--- src/rtl/ex_mem_wb_pipe_pkg.sv ---
// Shared types and widths for the EX/MEM/WB pipeline slice.
// Optional feature macro: LOAD_USE_STALL_EN (used by ex_mem_wb_pipe).
package ex_mem_wb_pipe_pkg;
    localparam int REG_ADDR_W = 4;
    localparam int XLEN       = 32;

    typedef enum logic [1:0] {
        IDLE = 2'd0,
        BUSY = 2'd1,
        DONE = 2'd2
    } mem_state_t;
endpackage

--- src/rtl/mem_req_fsm.sv ---
// MEM-stage control FSM and data-memory request handshake.
//   state | meaning
//   IDLE  | accepting EX beats, no memory access outstanding
//   BUSY  | dmem request held until ack, EX beats refused
//   DONE  | access finished, MEM result retires to WB, new beat accepted
import ex_mem_wb_pipe_pkg::*;

module mem_req_fsm (
    input  logic i_clk,
    input  logic i_rst_n,
    input  logic i_ex_fire,
    input  logic i_ex_memop,
    input  logic i_dmem_ack,
    output logic o_ex_ready,
    output logic o_dmem_req,
    output logic o_ack_fire
);
    mem_state_t r_state;
    logic       r_ready;
    logic       r_req;

    // State and registered handshake outputs move together so they never disagree
    always_ff @(posedge i_clk or negedge i_rst_n) begin
        if (!i_rst_n) begin
            r_state <= IDLE;
            r_ready <= 1'b1;
            r_req   <= 1'b0;
        end else begin
            case (r_state)
                IDLE, DONE: begin
                    if (i_ex_fire && i_ex_memop) begin
                        r_state <= BUSY;
                        r_ready <= 1'b0;
                        r_req   <= 1'b1;
                    end else begin
                        r_state <= IDLE;
                        r_ready <= 1'b1;
                        r_req   <= 1'b0;
                    end
                end
                BUSY: begin
                    if (i_dmem_ack) begin
                        r_state <= DONE;
                        r_ready <= 1'b1;
                        r_req   <= 1'b0;
                    end
                end
                default: begin
                    r_state <= IDLE;
                    r_ready <= 1'b1;
                    r_req   <= 1'b0;
                end
            endcase
        end
    end

    assign o_ex_ready = r_ready;
    assign o_dmem_req = r_req;
    // Ack only counts while a request is outstanding
    assign o_ack_fire = (r_state == BUSY) && i_dmem_ack;
endmodule

--- src/rtl/ex_mem_wb_pipe.sv ---
// EX->MEM->WB pipeline registers with a blocking data-memory port.
// Optional macro LOAD_USE_STALL_EN adds a hardware load-use stall term.
import ex_mem_wb_pipe_pkg::*;

module ex_mem_wb_pipe (
    input  logic                  clk,
    input  logic                  rst_n,
    input  logic                  ex_valid,
    input  logic                  ex_RegWrite,
    input  logic                  ex_MemRead,
    input  logic                  ex_MemWrite,
    input  logic [REG_ADDR_W-1:0] ex_rdAddr,
    input  logic [XLEN-1:0]       ex_alu_result,
    input  logic [XLEN-1:0]       ex_store_data,
    input  logic [REG_ADDR_W-1:0] rs1Addr_id,
    input  logic [REG_ADDR_W-1:0] rs2Addr_id,
    output logic                  ex_ready,
    output logic                  RegWrite_mem,
    output logic [REG_ADDR_W-1:0] rdAddr_mem,
    output logic [XLEN-1:0]       alu_mem,
    output logic                  RegWrite_wb,
    output logic [REG_ADDR_W-1:0] rdAddr_wb,
    output logic [XLEN-1:0]       wb_data,
    output logic                  dmem_req,
    output logic                  dmem_we,
    output logic [XLEN-1:0]       dmem_addr,
    output logic [XLEN-1:0]       dmem_wdata,
    input  logic                  dmem_ack,
    input  logic [XLEN-1:0]       dmem_rdata,
    output logic                  stall_id
);
    logic                  w_ex_fire;
    logic                  w_ack_fire;
    logic                  w_load_use;

    logic                  r_mem_valid;
    logic                  r_mem_regwrite;
    logic                  r_mem_memread;
    logic                  r_mem_memwrite;
    logic [REG_ADDR_W-1:0] r_mem_rd;
    logic [XLEN-1:0]       r_mem_alu;
    logic [XLEN-1:0]       r_mem_sdata;
    logic [XLEN-1:0]       r_load_data;

    logic                  r_wb_regwrite;
    logic [REG_ADDR_W-1:0] r_wb_rd;
    logic [XLEN-1:0]       r_wb_data;

    assign w_ex_fire = ex_valid && ex_ready;

    mem_req_fsm u_mem_req_fsm (
        .i_clk      (clk),
        .i_rst_n    (rst_n),
        .i_ex_fire  (w_ex_fire),
        .i_ex_memop (ex_MemRead || ex_MemWrite),
        .i_dmem_ack (dmem_ack),
        .o_ex_ready (ex_ready),
        .o_dmem_req (dmem_req),
        .o_ack_fire (w_ack_fire)
    );

    // MEM register: loads a new beat whenever the stage is ready, else holds
    always_ff @(posedge clk or negedge rst_n) begin
        if (!rst_n) begin
            r_mem_valid    <= 1'b0;
            r_mem_regwrite <= 1'b0;
            r_mem_memread  <= 1'b0;
            r_mem_memwrite <= 1'b0;
            r_mem_rd       <= '0;
            r_mem_alu      <= '0;
            r_mem_sdata    <= '0;
        end else if (ex_ready) begin
            r_mem_valid <= ex_valid;
            if (ex_valid) begin
                r_mem_regwrite <= ex_RegWrite;
                r_mem_memread  <= ex_MemRead;
                r_mem_memwrite <= ex_MemWrite;
                r_mem_rd       <= ex_rdAddr;
                r_mem_alu      <= ex_alu_result;
                r_mem_sdata    <= ex_store_data;
            end
        end
    end

    // Load data is captured on the acknowledging edge
    always_ff @(posedge clk or negedge rst_n) begin
        if (!rst_n) begin
            r_load_data <= '0;
        end else if (w_ack_fire && r_mem_memread) begin
            r_load_data <= dmem_rdata;
        end
    end

    // WB register: retires MEM when it advances, bubbles while MEM is blocked
    always_ff @(posedge clk or negedge rst_n) begin
        if (!rst_n) begin
            r_wb_regwrite <= 1'b0;
            r_wb_rd       <= '0;
            r_wb_data     <= '0;
        end else if (ex_ready) begin
            r_wb_regwrite <= r_mem_valid && r_mem_regwrite && !r_mem_memwrite
                             && (r_mem_rd != '0);
            r_wb_rd       <= r_mem_rd;
            r_wb_data     <= r_mem_memread ? r_load_data : r_mem_alu;
        end else begin
            r_wb_regwrite <= 1'b0;
        end
    end

`ifdef LOAD_USE_STALL_EN
    assign w_load_use = ex_valid && ex_MemRead && (ex_rdAddr != '0)
                        && ((ex_rdAddr == rs1Addr_id) || (ex_rdAddr == rs2Addr_id));
`else
    // Hazards are scheduled away by software; source addresses are unused
    assign w_load_use = 1'b0;
    logic w_unused_rs;
    assign w_unused_rs = ^{rs1Addr_id, rs2Addr_id};
`endif

    assign RegWrite_mem = r_mem_valid && r_mem_regwrite && (r_mem_rd != '0);
    assign rdAddr_mem   = r_mem_rd;
    assign alu_mem      = r_mem_alu;
    assign RegWrite_wb  = r_wb_regwrite;
    assign rdAddr_wb    = r_wb_rd;
    assign wb_data      = r_wb_data;
    assign dmem_we      = dmem_req && r_mem_memwrite;
    assign dmem_addr    = r_mem_alu;
    assign dmem_wdata   = r_mem_sdata;
    // Gated by reset so the combinational hazard term cannot leak out during reset
    assign stall_id     = rst_n && (!ex_ready || w_load_use);
endmodule

--- config.mk ---
export PLATFORM = asap7
export DESIGN_NAME = ex_mem_wb_pipe
export DESIGN_NICKNAME = d
export VERILOG_FILES = /design/src/rtl/ex_mem_wb_pipe_pkg.sv /design/src/rtl/mem_req_fsm.sv /design/src/rtl/ex_mem_wb_pipe.sv
export SDC_FILE = /design/constraint.sdc
export NUM_CORES = 1
export LEC_CHECK = 0
export BUFFER_PORTS_ARGS = -buffer_cell BUFx2_ASAP7_75t_R
export CAP_MARGIN = 20
export CORE_ASPECT_RATIO = 0.7
export CORE_MARGIN = 2
export CORE_UTILIZATION = 55
export CORNER = TC
export CTS_BUF_LIST = BUFx4_ASAP7_75t_R BUFx8_ASAP7_75t_R BUFx16f_ASAP7_75t_R
export CTS_CLUSTER_DIAMETER = 25
export DETAILED_ROUTE_END_ITERATION = 10
export GPL_TIMING_DRIVEN = 1
export PLACE_DENSITY = 0.86
export REMOVE_ABC_BUFFERS = 1
export SYNTH_ARGS = -nofsm -noshare
export SYNTH_HDL_FRONTEND = slang
export SYNTH_SLANG_ARGS = --single-unit
--- constraint.sdc ---
# times in ps, capacitances in fF
create_clock -name clk -period 528 [get_ports clk]
set_input_delay 52.8 -clock clk [delete_from_list [all_inputs] [get_ports clk]]
set_output_delay 52.8 -clock clk [all_outputs]
set_load 3 [all_outputs]
==> results of run 1 <==
-- how the worst max path moves through the flow --
stage | slack [ps] | start | cells past startpoint | end
finish | 114 | u_mem_req_fsm.o_ex_ready | 2 | ex_ready
detailed placement | 208 | r_mem_memread | 3 | r_load_data[26]
global route | 124 | u_mem_req_fsm.o_ex_ready | 2 | ex_ready
CTS | 148 | u_mem_req_fsm.o_ex_ready | 2 | ex_ready
global placement | 211 | r_mem_memread | 3 | r_load_data[27]
floorplan | 12 | r_mem_memread | 3 | r_load_data[10]
-- layer usage --
metal  share of wire (%)  vias to the layer above
M6                     0                        0
M7                     0                        -
M3                    46                      990
M2                    30                     4644
M1                     -                     3134
M4                    19                      141
M5                   4.7                        0
-- repair_timing --
item	in CTS	in global routing
setup endpoints to repair	0	0
endpoints found under the hold margin	159	0
setup buffers	0	0
hold buffers	177	0
-- cells in the final DEF (no fill, tap or decap) --
| cell | instances |
|---|---|
| AND2x2 | 2 |
| AND3x1 | 73 |
| AND4x1 | 1 |
| AND5x1 | 32 |
| AO21x1 | 106 |
| AO21x2 | 30 |
| AOI22x1 | 1 |
| BUFx16f | 16 |
| BUFx2 | 424 |
| BUFx3 | 8 |
| BUFx4 | 3 |
| BUFx8 | 2 |
| DFFASRHQNx1 | 144 |
| INVx1 | 142 |
| INVx2 | 3 |
| INVx3 | 3 |
| INVx4 | 4 |
| INVx5 | 2 |
| INVx6 | 2 |
| NAND2x1 | 36 |
| NAND2x2 | 1 |
| NOR2x1 | 1 |
| NOR3x1 | 1 |
| OA211x2 | 32 |
| OA21x2 | 6 |
| OAI21x1 | 1 |
| OR4x2 | 1 |
| TIEHIx1 | 144 |
-- final cells by class --
| cell class | instances | area [um^2] |
|---|---|---|
| Multi-Input combinational cell | 324 | 31.0 |
| Timing Repair Buffer | 433 | 31.7 |
| Sequential cell | 144 | 54.6 |
| Fill cell | 686 | 33.0 |
| Clock inverter | 12 | 1.04 |
| Clock buffer | 20 | 5.69 |
| Tap cell | 80 | 2.33 |
| Tie cell | 144 | 6.30 |
| Inverter | 144 | 6.36 |
-- flip-flops by register name, indices dropped and copies added, names as in the netlist --
| register | flops |
|---|---|
| wb_data | 32 |
| r_mem_memwrite | 1 |
| r_mem_valid | 1 |
| alu_mem | 32 |
| r_mem_regwrite | 1 |
| r_mem_memread | 1 |
| rdAddr_mem | 4 |
| rdAddr_wb | 4 |
| dmem_wdata | 32 |
| r_load_data | 32 |
| RegWrite_wb | 1 |
| u_mem_req_fsm.o_ex_ready | 1 |
| u_mem_req_fsm.r_state | 2 |
-- through the flow --
step	power, mW	utilization [%]	area, um^2	setup slack (ps)	std cells
CTS	1.45	80.8	139	148	1301
floorplan	0.863	-	98.2	12.0	756
global route	1.50	80.8	139	124	1301
detailed placement	1.03	69.4	119	208	1092
finish	1.45	80.8	139	114	1301
global placement	1.03	69.4	119	211	1092
-- critical path: cells and delay by family (launching register included) --
family	cells	cell delay (ps)
buffers and inverters	2	124
flip-flops	1	71
-- where the power goes --
| group | total [mW] | switching (mW) | internal [mW] |
|---|---|---|---|
| logic | 0.571 | 0.321 | 0.250 |
| registers | 0.491 | 0.0449 | 0.446 |
| clock network | 0.392 | 0.151 | 0.241 |
-- cells by family (layout without fill, tap and decap cells) --
kind of cell           Yosys count  after routing
buffers and inverters          229            609
AO/OA/AOI/OAI                  176            176
AND/OR/NAND/NOR                148            148
flip-flops                     144            144
other                            1            144
==> results_dict.tcl, run 1 <==
set metrics [dict create \
    synth-xor-area-share_pct 0 \
    cp_slowest_cell "DFFASRHQNx1" \
    drtIter0Drc 241 \
    worstPathArrival_ps 361 \
    dp_hpwl_um 1810 \
    avgSynthCellArea_um2 0.142 \
    routed_via_density 6.85 \
    critical_path.cell_chain "INVx4 -> BUFx2" \
    fp-row-count 40 \
    p_per_area_mw_per_mm2 10500 \
    synth_top_area_cell "DFFASRHQNx1" \
    yosys_warnings 1 \
    end_kind "output pin" \
    synth_compound_area_share_pct 17.1 \
    gr-usage-m4_pct 6.47 \
    drt_pre_antenna_iters 4 \
    synth_cell_types 24 \
    grt_pass1_wl_um 4510 \
    first_global_vias 8196 \
    cts_buffers 17 \
    ant_nets 0 \
    leakagePower_nw 93.8 \
    whs_path_depth 4 \
    hp-class "in2reg" \
    syn_area_um2 98.9 \
    drt_wl_total_um 2960 \
    synth.top_cell.area_share_pct 55.2 \
    min_from "ex_alu_result[6]" \
    reg2reg_depth 4 \
    die_area_um2 305 \
    yosysMostFrequentCell "DFFASRHQNx1" \
    max_cap_viol_count 0 \
    synth_comb_area_leader "compound AO/OA/AOI/OAI gates" \
    vias 8909 \
    fin_crit_sh_pct 78.3 \
    grtUsageTotal_pct 11.5 \
    rsz0062_at_grt "false" \
    diodes 0 \
    worstPathRequired_ps 475 \
    fp.dieW_um 20.0 \
    hold_violations 0 \
    port_buffers 248 \
    cts_tree "built" \
    htreeDepth 4 \
    drc 0 \
    slowest_delay_ps 71 \
    whs_ps 3.33 \
    clock-sinks 144 \
    nets 1323 \
    start_util_pct 57.5 \
    grt_use_m3_pct 22.5 \
    path_clk_slew_ps 15 \
    wl_m2_um 891 \
    maxSlewViolCount 0 \
    synth_seq_cells 144 \
    grt_util_m2_pct 24.3 \
    ys_top_cells_by_area "DFFASRHQNx1 55%, AO21x1 9.4%, AND3x1 6.5%, INVx1 6.3%, BUFx2 5.4%" \
    start_kind "register" \
    syn_to_final_growth_pct 40.5 \
    cp_max_fo 108 \
    wl_per_cell_um 2.28 \
    clockBufferDepth 2 \
    syn_inst 698 \
    relSlewSlack_pct 14.7 \
    cts.repair.resized 0 \
    clk-insertion-delay-late_ps 110 \
    synth_commonest_cells "144 x DFFASRHQNx1, 142 x INVx1, 106 x AO21x1" \
    clock-skew-final_ps 12.2 \
    setup_viol 0 \
    routabilityCongestion 0.554 \
    holdPathEnd "alu_mem[6]" \
    grt_remaining_overflow 0 \
    grt_max_degree 109 \
    core_region_area_um2 172 \
    reg2reg_to "alu_mem[8]" \
    worst_slew_pin_slew_ps 273 \
    cts-root-buf "BUFx4" \
    fmax_mhz 2420 \
    synth-async-reset-ratio_pct 100 \
    ys.flop_type "DFFASRHQNx1" \
    dr_wl_m3_um 1370 \
    die_y_um 15.2 \
    wl_m4_um 562 \
    synthAdderAreaFrac_pct 0 \
    outcome "finished, final reports clean" \
    peakVddDrop_mv 7.20 \
    busiest_layer "M2" \
    io_pins 257 \
    reg2reg_from "u_mem_req_fsm.o_ex_ready" \
    r2r_slack_ps 149 \
    yosys.area_share.simple_pct 14.2 \
    drive_gt1_share_pct 44.1 \
    finalCriticalPeriod_ps 414 \
    setup_tns_ps 0 \
    critPathKind "reg2out" \
    synth_seq_area_share_pct 55.2 \
]
Note: power is estimated with default switching activity, not from simulation.
==> run 2: changes to the inputs <==
- CORE_UTILIZATION: 55 -> 52
- PLACE_DENSITY: 0.86 -> 0.82
- clock period: 528 -> 430 ps (I/O delays scaled with it)
==> run 2 against run 1 <==
Via count is 1.7% higher. Sequential share of layout area is 0.85 points lower. Clock power is 23% higher. Register-to-register slack worse by 30 ps. Cell count is 3.2% higher. Non-clock buffer count is 38 higher. Sequential cell count stayed put. Critical path depth is 1 higher. Clock skew is 5.3 ps lower. Combinational power is 24% higher. Wire length is 1.2% higher. Utilization is 4.5 points lower. Largest cell class unchanged.
==> results_dict.tcl, run 2 (synthesis gave the netlist of run 1 again) <==
set metrics [dict create \
    clockBufferDepth 2 \
    peakVddDrop_mv 8.82 \
    dr_wl_m3_um 1400 \
    dp_hpwl_um 1820 \
    routabilityCongestion 0.559 \
    swShare_pct 35.6 \
    ant_nets 0 \
    setup_ws_ps 45.7 \
    outcome "finished, final reports clean" \
    drtIter0Drc 341 \
    holdBufCountCts 210 \
    first_global_vias 8289 \
    clock-skew-final_ps 6.91 \
    placed_cell_area_um2 120 \
    diodes 0 \
    worstPathArrival_ps 341 \
    fmax_mhz 2600 \
    wl_m2_um 873 \
    final_cell_mix "461 x BUFx2, 144 x DFFASRHQNx1, 144 x TIEHIx1" \
    pwr-share-seq_pct 33.6 \
    syn_to_final_growth_pct 43.6 \
    clk-insertion-delay-late_ps 106 \
    regArea_um2 54.6 \
    core_region_area_um2 186 \
    cp_slowest_cell "DFFASRHQNx1" \
    hold_violations 0 \
    critical_path.cell_chain "INVx4 -> BUFx6f -> BUFx2" \
    cp_max_fo 66 \
    max_cap_viol_count 0 \
    die_area_um2 318 \
    grtUsageTotal_pct 11.0 \
    routed_via_density 6.75 \
    drive_gt1_share_pct 45.8 \
    internal-power_mw 1.15 \
    drt_wl_total_um 3000 \
    leakagePower_nw 96.8 \
    maxSlewViolCount 0 \
    p_per_area_mw_per_mm2 12600 \
    comb_power_share_pct 39.5 \
    grt_remaining_overflow 0 \
    multiInputGateArea_um2 31.0 \
    clock-sinks 144 \
    fp.dieW_um 20.5 \
    whs_ps 2.70 \
    worstPathRequired_ps 387 \
    post-place-ws_ps 150 \
    cts_tree "built" \
    cts-root-buf "BUFx4" \
    fin_area_um2 142 \
    layout_commonest_cell "BUFx2" \
    slowest_delay_ps 71 \
    switchingPower_uw 637 \
    worst_slew_pin_slew_ps 233 \
    cts_buffers 17 \
    start_kind "register" \
    drt_pre_antenna_iters 4 \
    port_buffers 248 \
    wl_m4_um 581 \
    die_y_um 15.5 \
    relSlewSlack_pct 27.1 \
    path_clk_slew_ps 14 \
    vias 9061 \
    fin_crit_sh_pct 89.4 \
    rsz0062_at_grt "false" \
    end_kind "output pin" \
    hp-class "in2reg" \
    cts.repair.resized 0 \
    htreeDepth 4 \
    io_pins 257 \
    wl_per_cell_um 2.23 \
    postCtsSetupBuffers 0 \
    grt_pass1_wl_um 4510 \
    start_util_pct 53.1 \
    fp-row-count 42 \
    nFillCells 782 \
    critPathKind "reg2out" \
    clock_power_share_pct 26.9 \
    drc 0 \
    setup_viol 0 \
    grt_max_degree 73 \
    finalCriticalPeriod_ps 384 \
    nets 1361 \
]
[run 2: cell count changes in the layout (fill, tap and decap cells not counted)]
cell,delta
BUFx3,-2
INVx6,+1
BUFx6f,+3
INVx4,-1
INVx5,-1
INVx3,+1
BUFx2,+37
[run 2: worst max-delay path: cells and delay by family (launching register included)]
family	cells	cell delay, ps
DFF	1	71
buffers and inverters	3	136
[run 2: power by group through the flow]
stage | Sequential [mW] | Combinational [mW] | Clock (mW)
after floorplan | 0.620 | 0.439 | 0
after detailed placement | 0.608 | 0.662 | 0
after global routing | 0.607 | 0.739 | 0.498
after global placement | 0.606 | 0.657 | 0
final | 0.602 | 0.707 | 0.482
after CTS | 0.601 | 0.699 | 0.483
[run 2: area by class of cell]
class | instances | area share (%)
Timing Repair Buffer | 471 | 24.4
Tap cell | 84 | 1.72
Sequential cell | 144 | 38.4
Clock inverter | 12 | 0.729
Clock buffer | 20 | 4.00
Multi-Input combinational cell | 324 | 21.8
Inverter | 144 | 4.47
Tie cell | 144 | 4.43
[run 2: worst paths after layout]
path                                           from                        to  slack (ps)  depth (start not counted)
hold reg to reg                         r_mem_valid               r_mem_valid          62                          1
max in group asynchronous                     rst_n  u_mem_req_fsm.o_ex_ready         293                          4
hold / removal                     ex_store_data[0]             dmem_wdata[0]           3                          5
min in group asynchronous                     rst_n             dmem_wdata[6]          13                          4
setup reg to reg           u_mem_req_fsm.o_ex_ready                wb_data[7]         119                          4
setup / recovery           u_mem_req_fsm.o_ex_ready                  ex_ready          46                          3
[run 2: per-stage QoR]
| step | std cells | util [%] | power [mW] | setup TNS [ps] |
|---|---|---|---|---|
| 2_1_floorplan | 756 | - | 1.06 | -8068 |
| 3_3_place_gp | 1097 | 64.3 | 1.26 | 0 |
| 3_5_place_dp | 1097 | 64.3 | 1.27 | 0 |
| 4_1_cts | 1339 | 76.2 | 1.78 | 0 |
| 5_1_grt | 1343 | 76.3 | 1.84 | 0 |
| 6_report | 1343 | 76.3 | 1.79 | 0 |
[run 2: metal layers]
| metal | share of wire, % | global-route usage (%) |
|---|---|---|
| M6 | 0 | 0 |
| M3 | 47 | 21.6 |
| M5 | 4.8 | 3.51 |
| M7 | 0 | 0 |
| M4 | 19 | 6.26 |
| M2 | 29 | 22.9 |
==> run 3: changes to the inputs <==
- SYNTH_HIERARCHICAL: unset -> 1
- SYNTH_MINIMUM_KEEP_SIZE: unset -> 0
==> run 3 against run 2 <==
Clock-buffer cell count decreased by 3. Critical path depth rose by 2. Non-clock buffer count is 15 higher. Synthesized cell count fell by 0.72%. Largest cell class unchanged.
==> results_dict.tcl, run 3 <==
set metrics [dict create \
    worst_slew_pin_slew_ps 284 \
    peakVddDrop_mv 9.60 \
    cp_max_fo 113 \
    holdBufCountCts 225 \
    dp_cells 1095 \
    grt_pass1_wl_um 4420 \
    yosys_warnings 33 \
    multiInputGateArea_um2 29.8 \
    worstPathRequired_ps 387 \
    ys.flop_type "DFFASRHQNx1" \
    first_global_vias 8186 \
    r2r_slack_ps 107 \
    cts_tree "built" \
    hp-class "in2reg" \
    io_pins 257 \
    start_util_pct 54.1 \
    drt_pre_antenna_iters 4 \
    nets 1377 \
    grt_remaining_overflow 0 \
    wl_per_cell_um 2.17 \
    synth_commonest_cells "144 x DFFASRHQNx1, 142 x INVx1, 129 x AO21x1" \
    synth.top_cell.area_share_pct 56.0 \
    worstPathArrival_ps 367 \
    maxSlewViolCount 0 \
    drc 0 \
    synth_seq_area_share_pct 56.0 \
    vias 8904 \
    yosysMostFrequentCell "DFFASRHQNx1" \
    synth_top_area_cell "DFFASRHQNx1" \
    dp_hpwl_um 1810 \
    port_buffers 248 \
    p_per_area_mw_per_mm2 12500 \
    setup_viol 0 \
    finalCriticalPeriod_ps 410 \
    ant_nets 0 \
    die_y_um 15.5 \
    clockBufferDepth 2 \
    clock-skew-final_ps 8.68 \
    htreeDepth 4 \
    cts_buffers 17 \
    max_cap_viol_count 0 \
    outcome "finished, final reports clean" \
    clock-sinks 144 \
    fin_util_pct 79.1 \
    relSlewSlack_pct 11.1 \
    reg2reg_depth 5 \
    cts-root-buf "BUFx4" \
    fp.dieW_um 20.4 \
    ys_top_cells_by_area "DFFASRHQNx1 56%, AO21x1 12%, AND3x1 9.4%, INVx1 6.4%, BUFx2 5.0%" \
    fin_crit_sh_pct 95.2 \
    drt_wl_total_um 2940 \
    routabilityCongestion 0.556 \
    routed_via_density 6.56 \
    critPathKind "reg2out" \
    synth_seq_cells 144 \
    synth-async-reset-ratio_pct 100 \
    path_clk_slew_ps 16 \
    fmax_mhz 2440 \
    grt_max_degree 116 \
    power.total_mw 1.78 \
    cts.repair.resized 0 \
    drtIter0Drc 318 \
    cp_slowest_cell "DFFASRHQNx1" \
    die_area_um2 315 \
    fp-row-count 41 \
    syn_inst 693 \
    slowest_delay_ps 68 \
    clk-insertion-delay-late_ps 108 \
    syn_to_final_growth_pct 46.2 \
    whs_path_depth 5 \
    syn_area_um2 97.4 \
    start_kind "register" \
    drive_gt1_share_pct 44.7 \
    core_region_area_um2 180 \
    leakagePower_nw 97.2 \
    rsz0062_at_grt "false" \
    synth_cell_types 26 \
    final_cell_mix "477 x BUFx2, 144 x DFFASRHQNx1, 144 x TIEHIx1" \
    grtUsageTotal_pct 10.9 \
    postCtsSetupBuffers 0 \
    layout_commonest_cell "BUFx2" \
    avgSynthCellArea_um2 0.141 \
    regArea_um2 54.6 \
    end_kind "output pin" \
    instances_no_fill 1357 \
    diodes 0 \
    critical_path.cell_chain "INVx2 -> BUFx6f -> INVx1 -> AND2x2 -> BUFx2" \
    hold_violations 0 \
    nFillCells 735 \
]
## run 3: changes by cell type after synthesis, moves of 2 or more
| cell | delta |
|---|---|
| AND3x1 | +32 |
| AND5x1 | -32 |
| AO21x1 | +23 |
| AO21x2 | -25 |
| BUFx12f | +3 |
| BUFx2 | -6 |
| BUFx3 | +3 |
| BUFx6f | -6 |
| OR2x2 | +2 |
## run 3: final timing paths
check,endpoint,from
setup / recovery,stall_id,u_mem_req_fsm/o_ex_ready
hold / removal,dmem_wdata[8],ex_store_data[8]
setup reg to reg,wb_data[5],u_mem_req_fsm/o_ex_ready
hold reg to reg,r_mem_valid,r_mem_valid
max in group asynchronous,u_mem_req_fsm/o_ex_ready,rst_n
min in group asynchronous,wb_data[3],rst_n
## run 3: layout make-up
class / count / share of cell area [%]
repair buffers: 486 / 25.1
tie cells: 144 / 4.42
inverters: 144 / 4.47
well taps: 82 / 1.68
multi-input cells: 325 / 20.9
flip-flops and latches: 144 / 38.3
clock inverters: 15 / 1.37
clock buffers: 17 / 3.68
## run 3: report_power, final
group | total (mW) | switching, mW | internal (mW) | leakage, nW
clock | 0.475 | 0.194 | 0.280 | 9.86
sequential | 0.601 | 0.0537 | 0.548 | 24.7
combinational | 0.704 | 0.394 | 0.310 | 62.6
total | 1.78 | 0.642 | 1.14 | 97.2
## run 3: kinds of logic after synthesis
kind of cell | count (synthesis) | share of synthesized area, %
AOI/OAI and AO/OA | 173 | 16.7
DFF | 144 | 56.0
other | 2 | 0.0898
and+or+nand+nor | 152 | 13.9
buffers and inverters | 222 | 13.3
## run 3: worst max-delay path: cells and delay by family (launching register included)
| kind | cells | cell delay, ps |
|---|---|---|
| simple gates | 1 | 31 |
| buf+inv | 4 | 127 |
| flops | 1 | 68 |
## run 3: per-stage QoR
| step | setup WS [ps] | hold slack [ps] | area, um^2 | setup TNS (ps) |
|---|---|---|---|---|
| 2_1_floorplan | -235 | 16.3 | 97.1 | -25806 |
| 3_5_place_dp | 138 | 59.0 | 118 | 0 |
| 5_1_grt | 12.1 | 0.160 | 142 | 0 |
| 3_3_place_gp | 142 | 59.1 | 118 | 0 |
| 6_report | 20.5 | 1.65 | 142 | 0 |
| 4_1_cts | 31.7 | 0.0302 | 142 | 0 |
## run 3: routing by layer
metal	routed length, um	vias to the layer above	GRT usage [%]
M1	-	3174	-
M2	856	4635	22.7
M3	1360	964	21.0
M4	606	129	6.96
M5	120	2	3.12
M6	2	0	0
M7	0	-	0
